File: config.mk
export PLATFORM = ihp-sg13g2
export DESIGN_NAME = seven_ones_counter
export DESIGN_NICKNAME = d
export VERILOG_FILES = /design/src/rtl/seven_ones_counter_pkg.sv /design/src/rtl/seven_ones_counter_full_adder.sv /design/src/rtl/seven_ones_counter.sv
export SDC_FILE = /design/constraint.sdc
export NUM_CORES = 1
export LEC_CHECK = 0
export BUFFER_PORTS_ARGS = -buffer_cell sg13g2_buf_2
export CAP_MARGIN = 15
export CELL_PAD_IN_SITES_DETAIL_PLACEMENT = 0
export CELL_PAD_IN_SITES_GLOBAL_PLACEMENT = 1
export CORE_AREA = 18 18 81 84
export CTS_BUF_LIST = sg13g2_buf_8
export DETAILED_ROUTE_END_ITERATION = 12
export DIE_AREA = 0 0 99 102
export MAX_ROUTING_LAYER = Metal4
export PLACE_DENSITY = 0.77
export SETUP_SLACK_MARGIN = 0.4
export SLEW_MARGIN = 40
export SYNTH_ARGS = -nofsm -noshare
export SYNTH_HDL_FRONTEND = slang
export SYNTH_HIERARCHICAL = 1
export SYNTH_SLANG_ARGS = --single-unit
File: constraint.sdc
create_clock -name clk -period 2 [get_ports clk]
set_input_delay 0.2 -clock clk [delete_from_list [all_inputs] [get_ports clk]]
set_output_delay 0.2 -clock clk [all_outputs]
set_load 0.01 [all_outputs]
File: src/rtl/seven_ones_counter_pkg.sv
// Shared widths and types for the 7-bit ones counter.
package seven_ones_counter_pkg;
    localparam int IN_W  = 7;
    localparam int CNT_W = 3;

    typedef logic [CNT_W-1:0] count_t;
endpackage

File: src/rtl/seven_ones_counter_full_adder.sv
// Single-bit full adder used as the building block of the structural count tree.
module full_adder (
    input  logic a,
    input  logic b,
    input  logic cin,
    output logic sum,
    output logic cout
);
    assign sum  = a ^ b ^ cin;
    assign cout = (a & b) | (a & cin) | (b & cin);
endmodule

File: src/rtl/seven_ones_counter.sv
// Registered 7-bit population counter with a structural adder tree and an
// independent dataflow reference; a mismatch flag reports any disagreement.
module seven_ones_counter
    import seven_ones_counter_pkg::*;
(
    input  logic            clk,
    input  logic            rst,
    input  logic            in_valid,
    input  logic [IN_W-1:0] a,
    output count_t          count,
    output count_t          count_ref,
    output logic            out_valid,
    output logic            mismatch
);
    logic   s0, s1, c0, c1, k;
    logic   bit0, bit1, bit2;
    count_t cnt_str_p0;
    count_t cnt_ref_p0;

    count_t cnt_str_p1;
    count_t cnt_ref_p1;
    logic   vld_p1;
    logic   mismatch_p1;

    // stage p0: two independent combinational counts of a
    full_adder u_fa0 (.a(a[0]), .b(a[1]), .cin(a[2]), .sum(s0),   .cout(c0));
    full_adder u_fa1 (.a(a[3]), .b(a[4]), .cin(a[5]), .sum(s1),   .cout(c1));
    full_adder u_fa2 (.a(s0),   .b(s1),   .cin(a[6]), .sum(bit0), .cout(k));
    full_adder u_fa3 (.a(c0),   .b(c1),   .cin(k),    .sum(bit1), .cout(bit2));

    assign cnt_str_p0 = {bit2, bit1, bit0};

    assign cnt_ref_p0 = {2'b00, a[0]} + {2'b00, a[1]} + {2'b00, a[2]} + {2'b00, a[3]}
                      + {2'b00, a[4]} + {2'b00, a[5]} + {2'b00, a[6]};

    // stage p1: registered results; data only updates on accepted samples
    always_ff @(posedge clk) begin
        if (rst) begin
            cnt_str_p1  <= '0;
            cnt_ref_p1  <= '0;
            vld_p1      <= 1'b0;
            mismatch_p1 <= 1'b0;
        end else begin
            vld_p1 <= in_valid;
            if (in_valid) begin
                cnt_str_p1  <= cnt_str_p0;
                cnt_ref_p1  <= cnt_ref_p0;
                mismatch_p1 <= (cnt_str_p0 != cnt_ref_p0);
            end
        end
    end

    assign count     = cnt_str_p1;
    assign count_ref = cnt_ref_p1;
    assign out_valid = vld_p1;
    assign mismatch  = mismatch_p1;
endmodule

# ---- Word-level counts from Yosys, hierarchy flattened
# Cells that the tools add are included.
dict set report totals {
  out_inout_bits 8
  inputBits 10
  elab_cells 39
  regBits 8
}
dict set report op_classes {
  eq_ne 1
  bitwise 28
  n_addsub 6
}
# cell n
set ops {}
lappend ops {{adder 3 x 1 -> 3 bit} 4}
lappend ops {{AND 1 bit} 12}
lappend ops {{OR 1 bit} 8}
lappend ops {{bitwise XOR 1 bit} 8}
lappend ops {{adder 2 x 1 -> 3 bit} 1}
lappend ops {{inequality test 3 bit} 1}
lappend ops {{adder 1 x 1 -> 2 bit} 1}

# ---- Longest topological paths before layout
# Gate-level depths: netlist (run 1).
dict set report logic_depth {
  ltp_word 9
  mapped_depth 10
  depth_no_buf 10
}

# ---- Modules after synthesis
# The synthesis (run 1) kept the hierarchy.
# mod instances cells_per_inst seq_area_each_um2 area_per_inst_um2
set by_module_without_submodules {}
lappend by_module_without_submodules {seven_ones_counter 1 77 391.9 1095.9}
lappend by_module_without_submodules {full_adder 4 5 0.0 52.6}

# ---- Worst setup path before layout (run 1)
# No wires, ideal clock.
dict set report synth_path {
  kind {in2reg}
  start {in a[5]}
  end {reg mismatch_p1, in the netlist mismatch}
  slack_ps 502
  required_time_ps 1868
  cell_stages 10
  path_buffers 0
  arrival_time_ps 1365
  setup_ps 132
  path_cell_list {xnor2_1 > xnor2_1 > xnor2_1 > xnor2_1 > nand3b_1 > a21o_1 > nand4_1 > nor3_1 > mux2_1 > a221oi_1}
}
dict set report synth_via {
  word_cells_on_any_way 21
  cone_classes {add/sub (2); eq/ne (1); bitwise (18)}
}
# item line_no
set synth_lines {}
lappend synth_lines {{start, declared} seven_ones_counter.sv:9} ;# input logic [IN_W-1:0] a,
lappend synth_lines {{bitwise XOR 1 bit} seven_ones_counter_full_adder.sv:9} ;# assign sum = a ^ b ^ cin;
lappend synth_lines {{via s1} seven_ones_counter.sv:15} ;# logic s0, s1, c0, c1, k;
lappend synth_lines {{bitwise XOR 1 bit (2 in series)} seven_ones_counter_full_adder.sv:9}
lappend synth_lines {{via bit0} seven_ones_counter.sv:16} ;# logic bit0, bit1, bit2;
lappend synth_lines {{inequality test 3 bit} seven_ones_counter.sv:48} ;# mismatch_p1 <= (cnt_str_p0 != cnt_ref_p0);
lappend synth_lines {{end signal, assigned} seven_ones_counter.sv:48}
lappend synth_lines {{end, declared} seven_ones_counter.sv:23} ;# logic mismatch_p1;
# The timed path passes the listed nets, and every way through them passes these cells.
# A chain may end at the register's enable or synchronous reset.

# ---- Worst setup path after layout (run 1)
dict set report layout_path {
  start {in a[4]}
  end {reg mismatch_p1, in the netlist mismatch}
}
dict set report layout_via {
  word_cells_on_any_way 23
  cone_classes {add/sub (3); eq/ne (1); bitwise (19)}
}
# item line_no
set layout_lines {}
lappend layout_lines {{bitwise XOR 1 bit (2 in series)} seven_ones_counter_full_adder.sv:9}
lappend layout_lines {{via s1} seven_ones_counter.sv:15}
lappend layout_lines {{bitwise XOR 1 bit (2 in series)} seven_ones_counter_full_adder.sv:9}
lappend layout_lines {{via bit0} seven_ones_counter.sv:16}
lappend layout_lines {{inequality test 3 bit} seven_ones_counter.sv:48}
# The timed path passes the listed nets, and every way through them passes these cells.

==> results of run 1 <==
registers in the layout, summed over array words and instances, names as in the netlist:
signal,cells
count,3
count_ref,3
mismatch,1
out_valid,1
area by class of cell:
type	instances	area (um^2)	area share (%)
multi-input cells	85	889	49.8
repair buffers	34	357	20.0
tie cells	8	58.1	3.25
clock buffers	3	70.8	3.96
inverters	3	18.1	1.02
flip-flops and latches	8	392	22.0
metal layers:
layer	track usage, %	routed length (um)
Metal5	-	0
Metal2	8.65	1410
Metal4	0	0
Metal3	5.76	1100
final timing paths:
kind | startpoint | to | slack [ps] | cells past startpoint
min reg2reg | count[0] | count[0] | 300 | 2
max | a[4] | mismatch | 480 | 13
max reg2reg | mismatch | mismatch | 1490 | 2
min | rst | count[0] | 270 | 2
cells in the mapped netlist (all sizes together):
master and count:
a21o 4, a21oi 9, a221oi 2, and2 1
and3 3, dfrbpq 8, inv 3, mux2 2
nand2 9, nand2b 1, nand3 3, nand3b 2
nand4 2, nor2 19, nor3 6, o21ai 3
or3 1, tiehi 1, xnor2 16, xor2 2
stage by stage:
stage	power, mW	std cells	hold slack [ps]	instance area, um^2	setup WS (ps)
2_1_floorplan	0.361	104	253	1360	502
3_3_place_gp	0.409	126	290	1550	242
3_5_place_dp	0.413	126	296	1550	187
4_1_cts	0.573	131	265	1630	412
5_1_grt	0.625	141	281	1790	337
6_report	0.591	141	266	1790	482
critical path: stages:
cell and delay [ps]:
buf_16 60, xnor2_1 90, xnor2_1 130, xnor2_1 120, xnor2_1 140, buf_2 130
nand3_1 70, a21o_1 130, nand4_1 60, buf_1 80, nor2_1 30, mux2_1 120
a221oi_1 150
cells by family after synthesis:
| logic type | count (synthesis) | share of synthesized area, % |
|---|---|---|
| flops | 8 | 30.0 |
| other cells | 1 | 0.556 |
| mux | 2 | 2.78 |
| compound gates | 18 | 14.4 |
| buf+inv | 3 | 1.39 |
| simple gates | 47 | 30.8 |
| xor+xnor | 18 | 20.0 |
power groups by stage:
stage	Clock, mW	Sequential (mW)	Combinational [mW]
finish	0.152	0.244	0.195
floorplan	0	0.249	0.112
global route	0.161	0.246	0.218
CTS	0.154	0.245	0.174
detailed placement	0	0.246	0.167
global placement	0	0.246	0.164
what timing repair did:
item | 4_1_cts | 5_1_grt
pin swaps | 1 | 11
gates resized for setup | 0 | 7
endpoints found under the setup margin | 1 | 1
setup buffers | 2 | 10
==> out/metrics.cfg, run 1 <==
[status]
status=finished clean

[global_routing]
grt_overflow_total=0
antenna_found_initial=0
grt_pass1_wl_mm=4.10
grt.total_usage_pct=4.88
grt_start_max_net_pins=9
grt_pass1_vias=755

[setup_path]
critPathCaptureType=flop
crit_path_start_kind=primary input
required_ps=1970
crit_path_max_fanout=4
cp.arrival_ps=1490
worstSetupPathType=in2reg

[floorplanning]
fp.dieW_um=99
row_count=17
die-height_um=102
floorplan.die_area_mm2=0.0101
nWellTaps=0
fp.coreArea_mm2=0.00401
start_util_pct=32.6
ioPinCount=18

[clock_tree]
numCtsBuffers=3
cts_hold_buf=0
cts.reportedPaths.clkPinSlew_ps=20
clock_sinks=8
cts_tree=done
clock_path_buffers=2
root_buffer=buf_8
insertion_delay_ps=120
h-tree-depth=1

[timing]
timing.setup.tns_ps=0
tightest_slew_ps=233
final_max_slew_viol_count=0
max_freq_ghz=0.659
fin_crit_sh_pct=75.9
slew_headroom_pct=90.7
drv_fanout=0
setup_viol=0
period_needed_ps=1520
hold_violations=0
rsz0062_at_grt=true
finClkSkew_ps=0

[route]
first_pass_iters=4
viasPerCell=5.16
via_count=728
drtIter0Drc=42
wl_mm=2.52
drc=0
route.detailed.wl_per_inst_um=17.8
ant_nets=0

[final_layout]
area_growth_pct=36.7
layout_common_cells=19 x nor2_1, 16 x xnor2_1, 16 x buf_1, 15 x buf_2
mostFrequentLayoutCell=nor2_1
utilization_pct=44.5
nets=153
diodes=0
final_layout_size_suffix_gt1_share_pct=16.3
fillers=253

[power_and_ir_drop]
power_frac_seq_pct=41.3
share_clk_of_total_power_pct=25.7
combPwrFrac_pct=33.0
peakVddDrop_v=0.000987
p_sw_share_pct=24.0
p_per_area_mw_per_mm2=331
p_int_mw=0.449
power_leakage_nw=148
p_switching_mw=0.142

[synth]
synth_top_area_share_pct=30.0
yosysTopAreaCell=dfrbpq_1
synthesis.area_mm2=0.00131
ys_seq_elements=8
synth_area_leaders=dfrbpq_1 30%, xnor2_1 18%, nor2_1 11%
ys_seq_area_share_pct=30.0
ys_types=21
ys_warn_count=7
netlist_instances=97
avgSynthCellArea_um2=13.5

[placed_design]
port_buffers=17
globalplace.congestion=0.598

[hold_path]
hold_path_class=in2reg

[flow_run]
cap_violations=0

Power figures use the tool's default switching activity.
==> run 2, diff against run 1 <==
--- a/config.mk
+++ b/config.mk
@@ -14,7 +14,7 @@
 export DETAILED_ROUTE_END_ITERATION = 12
 export DIE_AREA = 0 0 99 102
 export MAX_ROUTING_LAYER = Metal4
-export PLACE_DENSITY = 0.77
+export PLACE_DENSITY = 0.8
 export SETUP_SLACK_MARGIN = 0.4
 export SLEW_MARGIN = 40
 export SYNTH_ARGS = -nofsm -noshare
==> constraint.sdc (replaced) <==
create_clock -name clk -period 1.3 [get_ports clk]
set_input_delay 0.13 -clock clk [delete_from_list [all_inputs] [get_ports clk]]
set_output_delay 0.13 -clock clk [all_outputs]
set_load 0.01 [all_outputs]
==> run 2 against run 1 <==
The flow now finishes with violations (setup timing). Global-route usage rose by 0.43 points. Cell count rose by 11%. Power rose by 61%. Utilization rose by 5.9 points. Critical path type unchanged. Highest routed layer is now Metal4.
==> out/metrics.cfg, run 2 (synthesis results as in run 1) <==
[timing]
rsz0062_at_grt=true
holdWs_ps=197
max_freq_ghz=0.687
final_max_slew_viol_count=0
tightest_slew_ps=245
layout_setup_ws_ps=-155
hold_violations=0
setup_viol=1
drv_fanout=0
fin_crit_sh_pct=112
slew_headroom_pct=90.2
finClkSkew_ps=0
period_needed_ps=1450

[global_routing]
grt.total_usage_pct=5.31
antenna_found_initial=0
grt_pass1_vias=773
grt_start_max_net_pins=9
grt_overflow_total=0
grt_pass1_wl_mm=4.45

[floorplanning]
start_util_pct=32.6
fp.coreArea_mm2=0.00401
nWellTaps=0
ioPinCount=18
fp.dieW_um=99
die-height_um=102
floorplan.die_area_mm2=0.0101
row_count=17

[setup_path]
cpPeakStageDelay_ps=240
crit_path_start_kind=primary input
rrSetupSlack_ps=830
path_delay_family=XOR/XNOR gates
cp_num_buf_inv=1
cp.arrival_ps=1450
worstSetupPathType=in2reg
worstPathCellList=buf_16, xnor2_1, xnor2_1, xnor2_1, xnor2_1, nand3b_1, a21o_1, nand4_1, nor3_1, mux2_1, a221oi_1
crit_path_max_fanout=8
reg2reg_from=mismatch
cp_common_cell=xnor2_1
critPathSlowestCell=xnor2_1
path_depth=11
worstRegToRegCells=2
required_ps=1290
critPathCaptureType=flop
rr_endpoint=mismatch

[route]
drc=0
via_count=800
drtIter0Drc=34
first_pass_iters=4
wl_mm=2.74
route.detailed.wl_per_inst_um=17.4
ant_nets=0
viasPerCell=5.10

[clock_tree]
insertion_delay_ps=120
numCtsBuffers=3
cts_hold_buf=0
root_buffer=buf_8
cts.reportedPaths.clkPinSlew_ps=20
h-tree-depth=1
clock_sinks=8
clock_path_buffers=2
cts_tree=done

[hold_path]
holdPathStages=2
min-delay-start=rst
hold_end=count[1]
hold_path_class=in2reg

[final_layout]
fillers=244
nets=169
area_growth_pct=54.7
final_area_mm2=0.00202
utilization_pct=50.4
diodes=0
layout_common_cells=24 x buf_1, 20 x buf_2, 17 x nor2_1, 16 x xnor2_1, 9 x nand2_1
final_layout_size_suffix_gt1_share_pct=23.6
mostFrequentLayoutCell=buf_1

[power_and_ir_drop]
peakVddDrop_v=0.00262
power_leakage_nw=138
p_per_area_mw_per_mm2=470

[status]
status=complete, but fails checks
violations=setup timing

[flow_run]
cap_violations=0

[placed_design]
pre_cts_slack_ps=-261
dp_hpwl_mm=2.04
place_area_mm2=0.00168
globalplace.congestion=0.598
port_buffers=17

## run 2: report_power, final
group | total [mW] | switching [mW] | internal, mW
clock | 0.230 | 0.0611 | 0.169
sequential | 0.376 | 0.00784 | 0.368
combinational | 0.344 | 0.160 | 0.184
total | 0.950 | 0.229 | 0.722
## run 2: routing by layer
layer / GRT usage (%) / share of wire, % / wire (um)
Metal2: 10.4 / 59 / 1610
Metal3: 5.46 / 41 / 1110
Metal4: 0 / 0.33 / 9
Metal5: - / 0 / 0
## run 2: worst max-delay path by stage
stage | start | to | slack [ps]
3_3_place_gp | a[5] | mismatch | -210
2_1_floorplan | a[5] | mismatch | -130
4_1_cts | a[5] | mismatch | -120
3_5_place_dp | a[5] | mismatch | -260
5_1_grt | a[5] | mismatch | -320
6_report | a[5] | mismatch | -150
## run 2: metrics by stage
| stage | std cells | TNS [ps] | power, mW |
|---|---|---|---|
| 5_1_grt | 157 | -385 | 1.00 |
| 6_report | 157 | -155 | 0.950 |
| 2_1_floorplan | 104 | -125 | 0.558 |
| 3_3_place_gp | 143 | -369 | 0.654 |
| 3_5_place_dp | 143 | -461 | 0.662 |
| 4_1_cts | 150 | -119 | 0.928 |
## run 2: area by class of cell
type | instances | area (um^2) | area share, %
tie | 8 | 58.1 | 2.87
sequential | 8 | 392 | 19.4
clock buffer | 3 | 70.8 | 3.50
multi-input combinational | 85 | 920 | 45.5
timing repair buffer | 50 | 562 | 27.8
inverter | 3 | 18.1 | 0.898
## run 2: worst register-to-register path, stage by stage (launching register included)
cell	delay, ps
dfrbpq_1	180
inv_1	30
a221oi_1	120
## run 2: timing repair
action | 4_1_cts | 5_1_grt
setup endpoints to repair | 7 | 7
setup buffers | 4 | 7
pin swaps | 8 | 4
resized for setup | 11 | 10
==> run 3, diff against run 2 <==
--- a/config.mk
+++ b/config.mk
@@ -5,7 +5,6 @@
 export SDC_FILE = /design/constraint.sdc
 export NUM_CORES = 1
 export LEC_CHECK = 0
-export BUFFER_PORTS_ARGS = -buffer_cell sg13g2_buf_2
 export CAP_MARGIN = 15
 export CELL_PAD_IN_SITES_DETAIL_PLACEMENT = 0
 export CELL_PAD_IN_SITES_GLOBAL_PLACEMENT = 1
@@ -13,8 +12,9 @@
 export CTS_BUF_LIST = sg13g2_buf_8
 export DETAILED_ROUTE_END_ITERATION = 12
 export DIE_AREA = 0 0 99 102
+export DONT_BUFFER_PORTS = 1
 export MAX_ROUTING_LAYER = Metal4
-export PLACE_DENSITY = 0.8
+export PLACE_DENSITY = 0.73
 export SETUP_SLACK_MARGIN = 0.4
 export SLEW_MARGIN = 40
 export SYNTH_ARGS = -nofsm -noshare
==> run 3 against run 2 <==
The run still ends with setup timing unresolved. Register-to-register slack lost 50 ps. Die area stayed put. Worst setup slack improved by 70 ps. Global-route usage shrank 0.62 points. Non-clock buffer count shrank 37. Fmax rose by 5.0%. Critical path depth unchanged. Power shrank 8.9%. Largest cell class unchanged.
==> out/metrics.cfg, run 3 (synthesis results as in run 1) <==
[final_layout]
area_growth_pct=21.7
nets=132
layout_common_cells=16 x xnor2_1, 14 x nor2_1, 10 x buf_1, 8 x dfrbpq_1, 8 x tiehi
fillers=261
final_layout_size_suffix_gt1_share_pct=17.5
diodes=0
mostFrequentLayoutCell=xnor2_1

[timing]
final_max_slew_viol_count=0
timing.setup.tns_ps=-85.1
layout_setup_ws_ps=-85.1
rsz0062_at_grt=true
slew_headroom_pct=91.2
tightest_slew_ps=221
finClkSkew_ps=0
fin_crit_sh_pct=107
period_needed_ps=1390
hold_violations=0
drv_fanout=0
setup_viol=1
max_freq_ghz=0.722

[clock_tree]
cts_tree=done
clock_path_buffers=2
root_buffer=buf_8
cts_hold_buf=0
cts.reportedPaths.clkPinSlew_ps=20
insertion_delay_ps=120
numCtsBuffers=3
clock_sinks=8
h-tree-depth=1

[global_routing]
grt.total_usage_pct=4.69
gr-usage-metal3_pct=4.98
grt_pass1_wl_mm=3.83
grt_pass1_vias=662
gr-usage-metal4_pct=0
grt_start_max_net_pins=10
grt_busiest_layer=Metal2
grt_overflow_total=0
antenna_found_initial=0
grtUsagemetal2_pct=9.03

[power_and_ir_drop]
p_per_area_mw_per_mm2=545
total_power_mw=0.866
peakVddDrop_v=0.00193
power_leakage_nw=157

[setup_path]
crit_path_max_fanout=8
required_ps=1290
worstSetupPathType=in2reg
crit_path_start_kind=primary input
critPathCaptureType=flop
cp.arrival_ps=1380

[route]
drc=0
drtIter0Drc=40
via_count=668
route.detailed.wl_per_inst_um=20.0
wl_mm=2.40
first_pass_iters=4
ant_nets=0
viasPerCell=5.57

[floorplanning]
floorplan.die_area_mm2=0.0101
start_util_pct=32.6
fp.coreArea_mm2=0.00401
row_count=17
nWellTaps=0
die-height_um=102
ioPinCount=18
fp.dieW_um=99

[flow_run]
cap_violations=0

[hold_path]
hold_path_class=in2reg

[status]
status=complete, but fails checks
violations=setup timing

[placed_design]
globalplace.congestion=0.594
port_buffers=0
dp_hpwl_mm=1.98

[run 3: cell types whose count changed in the layout (fill, tap and decap cells not counted), sizes merged]
cell	change
buf	-37
[run 3: final cells by class]
cell class | instances | area [um^2] | share of cell area, %
inverter | 3 | 18.1 | 1.14
sequential | 8 | 392 | 24.7
multi-input combinational | 85 | 951 | 59.8
tie | 8 | 58.1 | 3.65
clock buffer | 3 | 70.8 | 4.45
timing repair buffer | 13 | 99.8 | 6.28
[run 3: timing repair]
| item | in CTS | in global routing |
|---|---|---|
| setup endpoints to repair | 7 | 7 |
| endpoints found under the hold margin | 0 | 0 |
| cloned | 0 | 0 |
| pin swaps | 6 | 6 |
| resized for setup | 5 | 9 |
| setup buffers | 0 | 2 |
[run 3: power breakdown]
group | switching, mW | internal (mW)
sequential | 0.0168 | 0.369
combinational | 0.126 | 0.125
clock | 0.0607 | 0.169
[run 3: per-stage QoR]
step	hold WS [ps]	util (%)	cells	setup WS [ps]	cell area [um^2]
final	59.4	39.6	120	-85.1	1590
after CTS	61.6	38.3	118	-69.8	1540
after global placement	186	36.0	115	-134	1440
after floorplan	183	-	104	-125	1360
after detailed placement	189	36.0	115	-193	1440
after global routing	58.2	39.6	120	-218	1590
[run 3: critical path, stage by stage]
cell	delay, ps
xnor2_1	90
xnor2_1	120
xnor2_1	120
xnor2_1	190
buf_1	120
and3_1	80
o21ai_1	100
nand4_1	140
nor3_1	110
mux2_1	120
a221oi_1	60
[run 3: worst paths after layout]
check	slack, ps	startpoint	depth (start not counted)	end
max	-90	a[5]	11	mismatch
min	60	rst	1	count[2]
max reg2reg	780	mismatch	2	mismatch
min reg2reg	340	count[0]	2	count[0]
[run 3: routing by layer]
layer	vias up	routed length (um)
Metal3	9	976
Metal5	-	0
Metal2	280	1390
Metal1	379	-
Metal4	0	34
